`config.mk`:
```
export PLATFORM = ihp-sg13g2
export DESIGN_NAME = iic_reg_seq
export DESIGN_NICKNAME = d
export VERILOG_FILES = /design/src/rtl/iic_pkg.sv /design/src/rtl/iic_seq_timer.sv /design/src/rtl/iic_reg_seq.sv
export SDC_FILE = /design/constraint.sdc
export NUM_CORES = 1
export LEC_CHECK = 0
export BUFFER_PORTS_ARGS = -buffer_cell sg13g2_buf_2
export CORE_ASPECT_RATIO = 0.8
export CORE_MARGIN = 20
export CORE_UTILIZATION = 54
export CTS_CLUSTER_DIAMETER = 100
export CTS_CLUSTER_SIZE = 7
export DETAILED_ROUTE_END_ITERATION = 10
export PLACE_DENSITY = 0.89
export SLEW_MARGIN = 20
export SYNTH_ARGS = -nofsm -noshare
export SYNTH_HDL_FRONTEND = slang
export SYNTH_HIERARCHICAL = 1
export SYNTH_SLANG_ARGS = --single-unit
```
`constraint.sdc`:
```
create_clock -name clock -period 1.4 [get_ports clock]
set_input_delay 0.14 -clock clock [delete_from_list [all_inputs] [get_ports clock]]
set_output_delay 0.14 -clock clock [all_outputs]
set_load 0.02 [all_outputs]
```
`src/rtl/iic_pkg.sv`:
```
// Shared types and constants for the iic_core register-access sequencer.
package iic_pkg;

  typedef enum logic [2:0] {
    S_IDLE      = 3'd0,
    S_ISSUE     = 3'd1,
    S_WAIT_BYTE = 3'd2,
    S_STOP_REQ  = 3'd3,
    S_RESP      = 3'd4
  } seq_state_e;

  localparam logic IIC_RD = 1'b1;
  localparam logic IIC_WR = 1'b0;

  localparam logic [1:0] IDX_FIRST   = 2'd0;
  localparam logic [1:0] IDX_REG     = 2'd1;
  localparam logic [1:0] IDX_LAST_WR = 2'd2;
  localparam logic [1:0] IDX_LAST_RD = 2'd1;

  function automatic logic [7:0] addr_byte(input logic [6:0] dev, input logic rd);
    return {dev, rd};
  endfunction

endpackage

```
`src/rtl/iic_seq_timer.sv`:
```
// Wait-state watchdog for the sequencer, used only when IIC_SEQ_TIMEOUT_EN is defined.
module iic_seq_timer
  import iic_pkg::*;
#(
  parameter int unsigned LIMIT = 65535,
  parameter int unsigned W     = 16
) (
  input  logic clock,
  input  logic reset_n,
  input  logic clr,
  input  logic en,
  output logic expired
);

  logic [W-1:0] cnt_q, cnt_d;

  always_comb begin
    cnt_d = cnt_q;
    if (clr) begin
      cnt_d = '0;
    end else if (en) begin
      cnt_d = cnt_q + 1'b1;
    end
  end

  always_ff @(posedge clock) begin
    if (!reset_n) begin
      cnt_q <= '0;
    end else begin
      cnt_q <= cnt_d;
    end
  end

  // Fires on the LIMIT-th enabled cycle since the last clear.
  assign expired = en && (cnt_q == W'(LIMIT - 1));

endmodule

```
`src/rtl/iic_reg_seq.sv`:
```
// Register read/write sequencer driving iic_core's byte handshake.
// Optional wait-state timeout abort: define IIC_SEQ_TIMEOUT_EN.
module iic_reg_seq
  import iic_pkg::*;
#(
  parameter int unsigned TIMEOUT_CYCLES = 65535,
  parameter int unsigned TO_W           = 16
) (
  input  logic       clock,
  input  logic       reset_n,
  // Request handshake: a request transfers on a rising clock edge where
  // req_valid && req_ready; the requester holds req_* stable until then.
  input  logic       req_valid,
  output logic       req_ready,
  input  logic       req_rw,
  input  logic [6:0] req_dev,
  input  logic [7:0] req_reg,
  input  logic [7:0] req_wdata,
  output logic       rsp_valid,
  output logic [7:0] rsp_rdata,
  output logic       rsp_err,
  output logic       core_start,
  output logic       core_stop,
  output logic       core_rw,
  output logic [7:0] core_din,
  input  logic [7:0] core_dout,
  input  logic       core_busy,
  input  logic       core_sending
);

  seq_state_e  state_q, state_d;
  logic [1:0]  idx_q, idx_d;
  logic        phase_q, phase_d;
  logic        rw_q, rw_d;
  logic [6:0]  dev_q, dev_d;
  logic [7:0]  reg_q, reg_d;
  logic [7:0]  wdata_q, wdata_d;
  logic [7:0]  rdata_q, rdata_d;
  logic        err_q, err_d;
  logic        abort_q, abort_d;
  logic        free_q, free_d;

  logic        accept;
  logic        last_byte;
  logic        rd_byte;
  logic [7:0]  byte_din;
  logic        to_expired;

  assign accept    = req_valid && req_ready;
  assign req_ready = (state_q == S_IDLE) && reset_n;
  assign rsp_valid = (state_q == S_RESP);
  assign rsp_rdata = rdata_q;
  assign rsp_err   = err_q;
  assign free_d    = !core_sending && !core_busy;

  // Phase 1 exists only for reads: address byte with R bit, then the data byte.
  assign rd_byte   = (rw_q == IIC_RD) && phase_q && (idx_q == IDX_LAST_RD);
  assign last_byte = (rw_q == IIC_RD) ? (idx_q == IDX_LAST_RD) : (idx_q == IDX_LAST_WR);

  always_comb begin
    byte_din = '0;
    if (idx_q == IDX_FIRST) begin
      byte_din = addr_byte(dev_q, phase_q);
    end else if (rd_byte) begin
      byte_din = '0;
    end else if (idx_q == IDX_REG) begin
      byte_din = reg_q;
    end else begin
      byte_din = wdata_q;
    end
  end

  always_comb begin
    state_d    = state_q;
    idx_d      = idx_q;
    phase_d    = phase_q;
    rw_d       = rw_q;
    dev_d      = dev_q;
    reg_d      = reg_q;
    wdata_d    = wdata_q;
    rdata_d    = rdata_q;
    err_d      = err_q;
    abort_d    = abort_q;
    core_start = 1'b0;
    core_stop  = 1'b0;
    core_rw    = 1'b0;
    core_din   = '0;
    unique case (state_q)
      S_IDLE: begin
        if (accept) begin
          rw_d    = req_rw;
          dev_d   = req_dev;
          reg_d   = req_reg;
          wdata_d = req_wdata;
          idx_d   = IDX_FIRST;
          phase_d = 1'b0;
          rdata_d = '0;
          err_d   = 1'b0;
          abort_d = 1'b0;
          state_d = S_ISSUE;
        end
      end
      S_ISSUE: begin
        core_din = byte_din;
        core_rw  = rd_byte;
        // A frame's first byte waits until the bus was seen fully idle.
        core_start = (idx_q != IDX_FIRST) || free_q;
        if (to_expired) begin
          abort_d = 1'b1;
          state_d = S_STOP_REQ;
        end else if (core_start && core_busy && core_sending) begin
          state_d = S_WAIT_BYTE;
        end
      end
      S_WAIT_BYTE: begin
        core_din = byte_din;
        core_rw  = rd_byte;
        if (to_expired) begin
          abort_d = 1'b1;
          state_d = S_STOP_REQ;
        end else if (!core_busy) begin
          if (rd_byte) begin
            rdata_d = core_dout;
          end
          if (last_byte) begin
            state_d = S_STOP_REQ;
          end else begin
            idx_d   = idx_q + 2'd1;
            state_d = S_ISSUE;
          end
        end
      end
      S_STOP_REQ: begin
        core_stop = 1'b1;
        if (!core_sending) begin
          if (abort_q) begin
            err_d   = 1'b1;
            rdata_d = '0;
            state_d = S_RESP;
          end else if ((rw_q == IIC_RD) && !phase_q) begin
            phase_d = 1'b1;
            idx_d   = IDX_FIRST;
            state_d = S_ISSUE;
          end else begin
            state_d = S_RESP;
          end
        end else if (to_expired) begin
          if (abort_q) begin
            err_d   = 1'b1;
            rdata_d = '0;
            state_d = S_RESP;
          end else begin
            abort_d = 1'b1;
          end
        end
      end
      S_RESP: begin
        state_d = S_IDLE;
      end
      default: begin
        state_d = S_IDLE;
      end
    endcase
  end

`ifdef IIC_SEQ_TIMEOUT_EN
  logic to_en;
  logic to_clr;

  assign to_en  = (state_q == S_ISSUE) || (state_q == S_WAIT_BYTE) || (state_q == S_STOP_REQ);
  assign to_clr = (state_d != state_q) || (abort_d != abort_q);

  iic_seq_timer #(
    .LIMIT (TIMEOUT_CYCLES),
    .W     (TO_W)
  ) u_timer (
    .clock   (clock),
    .reset_n (reset_n),
    .clr     (to_clr),
    .en      (to_en),
    .expired (to_expired)
  );
`else
  assign to_expired = 1'b0;
`endif

  to_w_fits_limit: assert property (@(posedge clock) disable iff (!reset_n)
    (2 ** TO_W) > TIMEOUT_CYCLES);

  always_ff @(posedge clock) begin
    if (!reset_n) begin
      state_q <= S_IDLE;
      idx_q   <= IDX_FIRST;
      phase_q <= 1'b0;
      rw_q    <= IIC_WR;
      dev_q   <= '0;
      reg_q   <= '0;
      wdata_q <= '0;
      rdata_q <= '0;
      err_q   <= 1'b0;
      abort_q <= 1'b0;
      free_q  <= 1'b0;
    end else begin
      state_q <= state_d;
      idx_q   <= idx_d;
      phase_q <= phase_d;
      rw_q    <= rw_d;
      dev_q   <= dev_d;
      reg_q   <= reg_d;
      wdata_q <= wdata_d;
      rdata_q <= rdata_d;
      err_q   <= err_d;
      abort_q <= abort_d;
      free_q  <= free_d;
    end
  end

endmodule

```
==> reports/qor.csv, run 1 <==
metric,value,unit
well_tap_count,0,
crit_path_end_kind,output port,
clockRootBuffer,buf_4,
avgSynthCellArea,15.0,µm²
cts_hold_buffers,0,
slew_headroom,0.902,
hold_ws,0.0497,ns
max_freq,779,MHz
cts_sinks,39,
ys_seq_elements,39,
ys_warn_count,3,
synth_flop_cell,dfrbpq_1,
grt_max_degree,9,
final_cells,373,
grt_pass1_vias,2094,
max_cap_viol_count,0,
cts_buffers,9,
power_density,549,nW/µm²
cts_tree,built,
worst_setup_path_start_kind,flop,
pwr-share-seq,0.642,
syn_to_final_growth,24.8,%
clockPowerShare,0.180,
layout_setup_ws,0.117,ns
place.gp.congestion,0.518,
ir_worst_vdd,4560,µV
status,"finished, final reports clean",
post_dp_cell_area,4740,µm²
rows,19,
first_iter_violations,85,
hold_viol_final,0,
skew,0.00331,ns
drv_fanout,0,
diodes,0,
wl,7.98,mm
clk_latency,0.22,ns
hpwlAfterDp,6.40,mm
min_period_over_period,0.917,
grt_antenna_before_repair,0,
drc,0,
hold_class,in2reg,
p_leak,142,nW
critPathKind,reg2out,
r2r_end,rsp_rdata[4]$_SDFFE_PN0P_,
drt-wirelength-per-cell,21.4,µm
path_max_fanout,8,
portBuffers,57,
dpl.cell_count,363,
ys_types,30,
layout.nets,411,
finalPower,2.68,mW
rrSetupSlack,0.16,ns
core_area,6830,µm²
first_pass_iters,4,
min_from,core_busy,
synthTopCellsByCount,"dfrbpq_1, inv_1, o21ai_1",
critPathArrivalTime,1.14,ns
tns,0,ns
synth_area_leader_cell,dfrbpq_1,
design.portCount,59,
synth_top_area_frac,0.488,
netlist_area,3920,µm²
fin_util,0.716,
p_comb_frac,0.177,
pre_cts_ws,0.140,ns
intPower,2.10,mW
tightest_slew,0.245,ns
fp.dieArea,15700,µm²
drive_above_1_share,0.190,
synth_cells,261,
fill_cells,342,
setup_viol,0,
vias,1988,
drv_slew,0,
reg2reg_depth,5,
h-tree-depth,3,
cts_buffer_depth,2,
start_util,0.574,
stdcell_area,4890,µm²
cp_data_required_time,1.26,ns
min_to,free_q$_SDFF_PN0_,
routed_via_density,5.33,
ys_seq_area_frac,0.488,
r2r_start,state_q[2]$_SDFFE_PN0P_,
rsz0062_at_grt,no,
switching_share,0.219,
grt_pass1_wl,12.8,mm
drtAntennaViolNets,0,
grt-ovfl-total,0,
min_period,1.28,ns
netlist_top_cells_area,"dfrbpq_1, o21ai_1, nand3_1",
min_path_cells,2,
p_sw,588,µW
dieWidth,135,µm
clk_pin_slew,0.04,ns
die_y,116,µm
track_usage,0.0726,
area by class of cell:
| class | count | area [µm²] | share of cell area |
|---|---|---|---|
| Inverter | 39 | 212 | 0.0434 |
| Tie cell | 40 | 290 | 0.0594 |
| Sequential cell | 39 | 1910 | 0.391 |
| Timing Repair Buffer | 81 | 695 | 0.142 |
| Clock inverter | 1 | 5.44 | 0.00111 |
| Clock buffer | 9 | 131 | 0.0267 |
| Multi-Input combinational cell | 164 | 1640 | 0.336 |
critical path, cell delays in order (launching register included):
cell	delay (ns)
dfrbpq_1	0.27
buf_2	0.16
inv_1	0.13
a221oi_1	0.18
nor3_1	0.06
buf_2	0.11
registers in the layout (all words and copies together), names as in the netlist:
signal	flops
state_q	3
free_q	1
phase_q	1
rsp_rdata	8
dev_q	7
idx_q	2
rw_q	1
reg_q	8
wdata_q	8
logic make-up (layout without fill, tap and decap cells):
group,count (synthesis),count (layout),synth area share
other cells,2,40,0.00371
xor+xnor,1,1,0.00371
compound gates,47,47,0.126
buf+inv,56,130,0.0894
mux,9,9,0.0417
flops,39,39,0.488
simple gates,107,107,0.248
cells in the final DEF, fill, tap and decap left out, types with 3 or more instances in the layout:
cell type	n
buf_2	59
inv_1	40
tiehi	39
dfrbpq_1	38
o21ai_1	28
nand3_1	27
buf_1	22
and2_1	21
nor3_1	21
nor2_1	11
a221oi_1	11
mux2_1	9
buf_4	9
nand2_1	8
a21oi_1	6
nor2b_1	3
nand2b_1	3
or2_1	3
how the worst max path moves through the flow:
stage,start,end,cells past startpoint
after floorplan,rw_q$_SDFFE_PN0P_,rsp_rdata[0]$_SDFFE_PN0P_,5
after global placement,state_q[0]$_SDFFE_PN0P_,rsp_rdata[6]$_SDFFE_PN0P_,5
after detailed placement,state_q[0]$_SDFFE_PN0P_,rsp_rdata[4]$_SDFFE_PN0P_,5
after CTS,idx_q[0]$_SDFFE_PN0P_,core_din[4],5
after global routing,idx_q[0]$_SDFFE_PN0P_,core_din[3],5
final,idx_q[0]$_SDFFE_PN0P_,core_din[3],5
routing by layer:
layer | routed length (µm) | share of wire | GRT usage | up-vias
Metal5 | 0 | 0 | 0 | -
Metal3 | 3530 | 0.44 | 0.115 | 41
Metal1 | - | - | - | 1092
Metal2 | 4300 | 0.54 | 0.181 | 855
Metal4 | 147 | 0.018 | 0.00117 | 0
what timing repair did:
item                       CTS  global route
resized for setup            0             3
setup buffers                0             0
setup endpoints to repair    0             8
power by group through the flow:
stage	clock network (mW)	logic [mW]	registers, mW
3_3_place_gp	0	0.454	1.73
5_1_grt	0.537	0.529	1.73
6_report	0.484	0.476	1.72
4_1_cts	0.495	0.469	1.72
3_5_place_dp	0	0.466	1.74
2_1_floorplan	0	0.324	1.72
(Power assumes the default switching activity.)
==> run 2, diff against run 1 <==
--- a/config.mk
+++ b/config.mk
@@ -13,6 +13,7 @@
 export CTS_CLUSTER_SIZE = 7
 export DETAILED_ROUTE_END_ITERATION = 10
 export PLACE_DENSITY = 0.89
+export SETUP_SLACK_MARGIN = 0.4
 export SLEW_MARGIN = 20
 export SYNTH_ARGS = -nofsm -noshare
 export SYNTH_HDL_FRONTEND = slang
==> reports/qor.csv, run 2 (same netlist as run 1, synthesis figures left out) <==
metric,value,unit
layout_setup_ws,0.163,ns
syn_to_final_growth,51.6,%
drc,0,
rsz0062_at_grt,yes,
clk_pin_slew,0.05,ns
status,"finished, final reports clean",
design.portCount,59,
slew_headroom,0.908,
path_buf_inv,3,
drv_slew,0,
critPathMostFrequentCell,buf_8,
layout.nets,451,
wl,12.5,mm
core_area,6830,µm²
drtAntennaViolNets,0,
grt_max_degree,9,
setup_viol,0,
h-tree-depth,3,
fill_cells,199,
max_freq,808,MHz
rows,19,
tns,0,ns
p_leak,116,nW
min_period_over_period,0.884,
crit_chain,buf_8 -> xor2_1 -> nand2_2 -> buf_8 -> nor3_2 -> buf_2,
final_common_cell,buf_2,
hpwlAfterDp,6.61,mm
hold_viol_final,0,
ir_worst_vdd,19500,µV
grt_pass1_wl,15.9,mm
critical_path.slowest_cell,dfrbpq_2,
final_cell_mix,"buf_2, buf_1, tiehi",
vias,2581,
routed_via_density,6.16,
cts_hold_buffers,0,
die_y,116,µm
dpl.cell_count,362,
clockRootBuffer,buf_4,
hold_class,in2reg,
critPathArrivalTime,1.10,ns
start_util,0.574,
pre_cts_ws,0.151,ns
dieWidth,135,µm
max_cap_viol_count,0,
drv_fanout,0,
fp.dieArea,15700,µm²
first_iter_violations,323,
cp_data_required_time,1.26,ns
cts_tree,built,
cts_buffers,9,
skew,0.00770,ns
portBuffers,57,
worst_setup_path_start_kind,flop,
critPathKind,reg2out,
drive_above_1_share,0.308,
cts_buffer_depth,2,
clk_latency,0.22,ns
grt_pass1_vias,2354,
diodes,0,
first_pass_iters,4,
cts_sinks,39,
slowest_delay,0.22,ns
place.gp.congestion,0.512,
drt-wirelength-per-cell,29.7,µm
hold_ws,0.0607,ns
power_density,542,nW/µm²
well_tap_count,0,
finalPower,3.22,mW
path_max_fanout,8,
final_cells,419,
grt_antenna_before_repair,0,
cp_top_family,buffers and inverters,
track_usage,0.0911,
grt-ovfl-total,0,
crit_path_end_kind,output port,
min_period,1.24,ns
tightest_slew,0.230,ns
run 2: path summary, 6_finish.rpt:
check	depth (start not counted)	start	slack [ns]	to
hold / removal	2	core_busy	0.06	free_q$_SDFF_PN0_
setup reg to reg	7	state_q[0]$_SDFFE_PN0P_	0.16	rsp_rdata[1]$_SDFFE_PN0P_
setup / recovery	6	state_q[0]$_SDFFE_PN0P_	0.16	core_din[6]
hold reg to reg	2	dev_q[2]$_SDFFE_PN0P_	0.32	dev_q[2]$_SDFFE_PN0P_
run 2: routing by layer:
layer	vias up	global-route usage	wire length, µm
Metal3	196	0.127	4760
Metal1	1179	-	-
Metal2	1202	0.241	6480
Metal4	4	0.00992	1220
Metal5	-	0	7
run 2: power breakdown:
group / switching, mW / internal (mW)
Clock: 0.280 / 0.286
Combinational: 0.456 / 0.470
Sequential: 0.0601 / 1.67
run 2: layout make-up:
type	count	area [µm²]	area share
flip-flops and latches	39	1920	0.324
multi-input cells	164	1770	0.297
repair buffers	121	1560	0.263
tie cells	40	290	0.0489
inverters	39	216	0.0364
clock buffers	15	174	0.0293
clock inverters	1	5.44	0.000917
run 2: through the flow:
stage / instance area, µm² / utilization
after floorplan: 4200 / -
final: 5940 / 0.870
after global placement: 4740 / 0.695
after CTS: 5520 / 0.808
after global routing: 5940 / 0.870
after detailed placement: 4740 / 0.695
run 2: repair_timing:
action | in CTS | in global routing
setup buffers | 27 | 14
cloned | 0 | 0
resized for setup | 60 | 37
pin swaps | 25 | 31
hold endpoints to repair | 0 | 0
endpoints found under the setup margin | 49 | 51
==> run 3, diff against run 2 <==
--- a/config.mk
+++ b/config.mk
@@ -12,6 +12,7 @@
 export CTS_CLUSTER_DIAMETER = 100
 export CTS_CLUSTER_SIZE = 7
 export DETAILED_ROUTE_END_ITERATION = 10
+export HOLD_SLACK_MARGIN = 0.05
 export PLACE_DENSITY = 0.89
 export SETUP_SLACK_MARGIN = 0.4
 export SLEW_MARGIN = 20
==> constraint.sdc (replaced) <==
create_clock -name clock -period 1.29 [get_ports clock]
set_input_delay 0.129 -clock clock [delete_from_list [all_inputs] [get_ports clock]]
set_output_delay 0.129 -clock clock [all_outputs]
set_load 0.02 [all_outputs]
==> reports/qor.csv, run 3 (same netlist as run 1, synthesis figures left out) <==
metric,value,unit
slew_headroom,0.866,
fill_cells,235,
grt_antenna_before_repair,0,
clk_latency,0.23,ns
stdcell_area,5690,µm²
critPathMostFrequentCell,buf_1,
start_util,0.574,
tightest_slew,0.337,ns
skew,0.00518,ns
vias,2484,
drv_slew,0,
crit_chain,buf_1 -> buf_8 -> mux2_1 -> a22oi_1 -> buf_1 -> or2_1 -> nand3_1,
reg2reg_depth,7,
drc,0,
cts_buffers,9,
first_iter_violations,264,
cp_data_required_time,1.39,ns
drtAntennaViolNets,0,
critPathArrivalTime,1.32,ns
min_period_over_period,0.948,
drv_fanout,0,
max_cap_viol_count,0,
r2r_start,state_q[0]$_SDFFE_PN0P_,
core_area,6830,µm²
cts_buffer_depth,2,
wl,11.5,mm
hold_viol_final,0,
ir_worst_vdd,5730,µV
tns,0,ns
drive_above_1_share,0.301,
power_density,590,nW/µm²
rrSetupSlack,0.07,ns
clockRootBuffer,buf_4,
min_from,req_wdata[4],
worstSetupEndpoint,idx_q[0]$_SDFFE_PN0P_,
dieWidth,135,µm
r2r_end,idx_q[0]$_SDFFE_PN0P_,
crit_path_end_kind,flop,
place.gp.congestion,0.523,
cts_sinks,39,
cts_tree,built,
p_leak,123,nW
h-tree-depth,3,
fp.dieArea,15700,µm²
critical_path.slowest_cell,dfrbpq_2,
path_max_fanout,6,
rows,19,
status,"finished, final reports clean",
diodes,0,
drt-wirelength-per-cell,27.8,µm
critPathKind,reg2reg,
portBuffers,57,
layout.nets,444,
hold_class,in2reg,
post_dp_cell_area,4810,µm²
hpwlAfterDp,6.60,mm
grt-ovfl-total,0,
setup_viol,0,
first_pass_iters,4,
worst_setup_path_start_kind,flop,
crit_path_start,state_q[0]$_SDFFE_PN0P_,
grt_pass1_wl,14.8,mm
syn_to_final_growth,45.3,%
routed_via_density,6.03,
max_freq,818,MHz
design.portCount,59,
slowest_delay,0.22,ns
clk_pin_slew,0.05,ns
hold_ws,0.0717,ns
track_usage,0.0854,
min_period,1.22,ns
rsz0062_at_grt,yes,
die_y,116,µm
final_cell_mix,"buf_2, tiehi, inv_1",
min_path_cells,3,
well_tap_count,0,
grt_max_degree,9,
final_common_cell,buf_2,
grt_pass1_vias,2243,
-- run 3: critical path: cells and delay by family (launching register included) --
kind                   cells  cell delay, ns
buffers and inverters      3            0.33
flip-flops                 1            0.22
AO/OA/AOI/OAI              1            0.19
multiplexers               1            0.18
AND/OR/NAND/NOR            2            0.16
-- run 3: metal layers --
metal / track usage / wire length (µm)
Metal5: 0 / 60
Metal4: 0.00437 / 1280
Metal3: 0.121 / 4260
Metal2: 0.228 / 5850
-- run 3: worst min path at each step --
stage                                          to  slack, ns
after floorplan                 free_q$_SDFF_PN0_       0.18
after global placement          free_q$_SDFF_PN0_       0.27
after detailed placement        free_q$_SDFF_PN0_       0.27
after CTS                       free_q$_SDFF_PN0_       0.05
after global routing        reg_q[6]$_SDFFE_PN0P_       0.06
final                     wdata_q[4]$_SDFFE_PN0P_       0.07
-- run 3: stage by stage --
stage	total power, mW	utilization	cells	setup WS, ns
after global routing	3.47	0.833	412	-0.00591
after CTS	3.19	0.799	402	0.177
after floorplan	2.26	-	299	0.288
after detailed placement	2.42	0.705	362	0.140
final	3.36	0.833	412	0.0669
after global placement	2.40	0.705	362	0.182
-- run 3: final cells by class --
type | count | area, µm² | area share
multi-input combinational | 164 | 1760 | 0.310
clock buffer | 15 | 174 | 0.0306
inverter | 39 | 220 | 0.0386
sequential | 39 | 1920 | 0.338
timing repair buffer | 114 | 1310 | 0.231
tie | 40 | 290 | 0.0510
clock inverter | 1 | 5.44 | 0.000957
-- run 3: power by group --
part           total (mW)  switching, mW  internal (mW)
sequential           1.87         0.0654           1.81
combinational       0.880          0.459          0.421
clock               0.605          0.294          0.310
total                3.36          0.818           2.54
-- run 3: repair_timing --
| action | in CTS | in global routing |
|---|---|---|
| hold buffers | 1 | 1 |
| setup endpoints to repair | 51 | 51 |
| setup buffers | 23 | 9 |
| pin swaps | 32 | 17 |
| hold endpoints to repair | 1 | 1 |
| gates resized for setup | 48 | 19 |
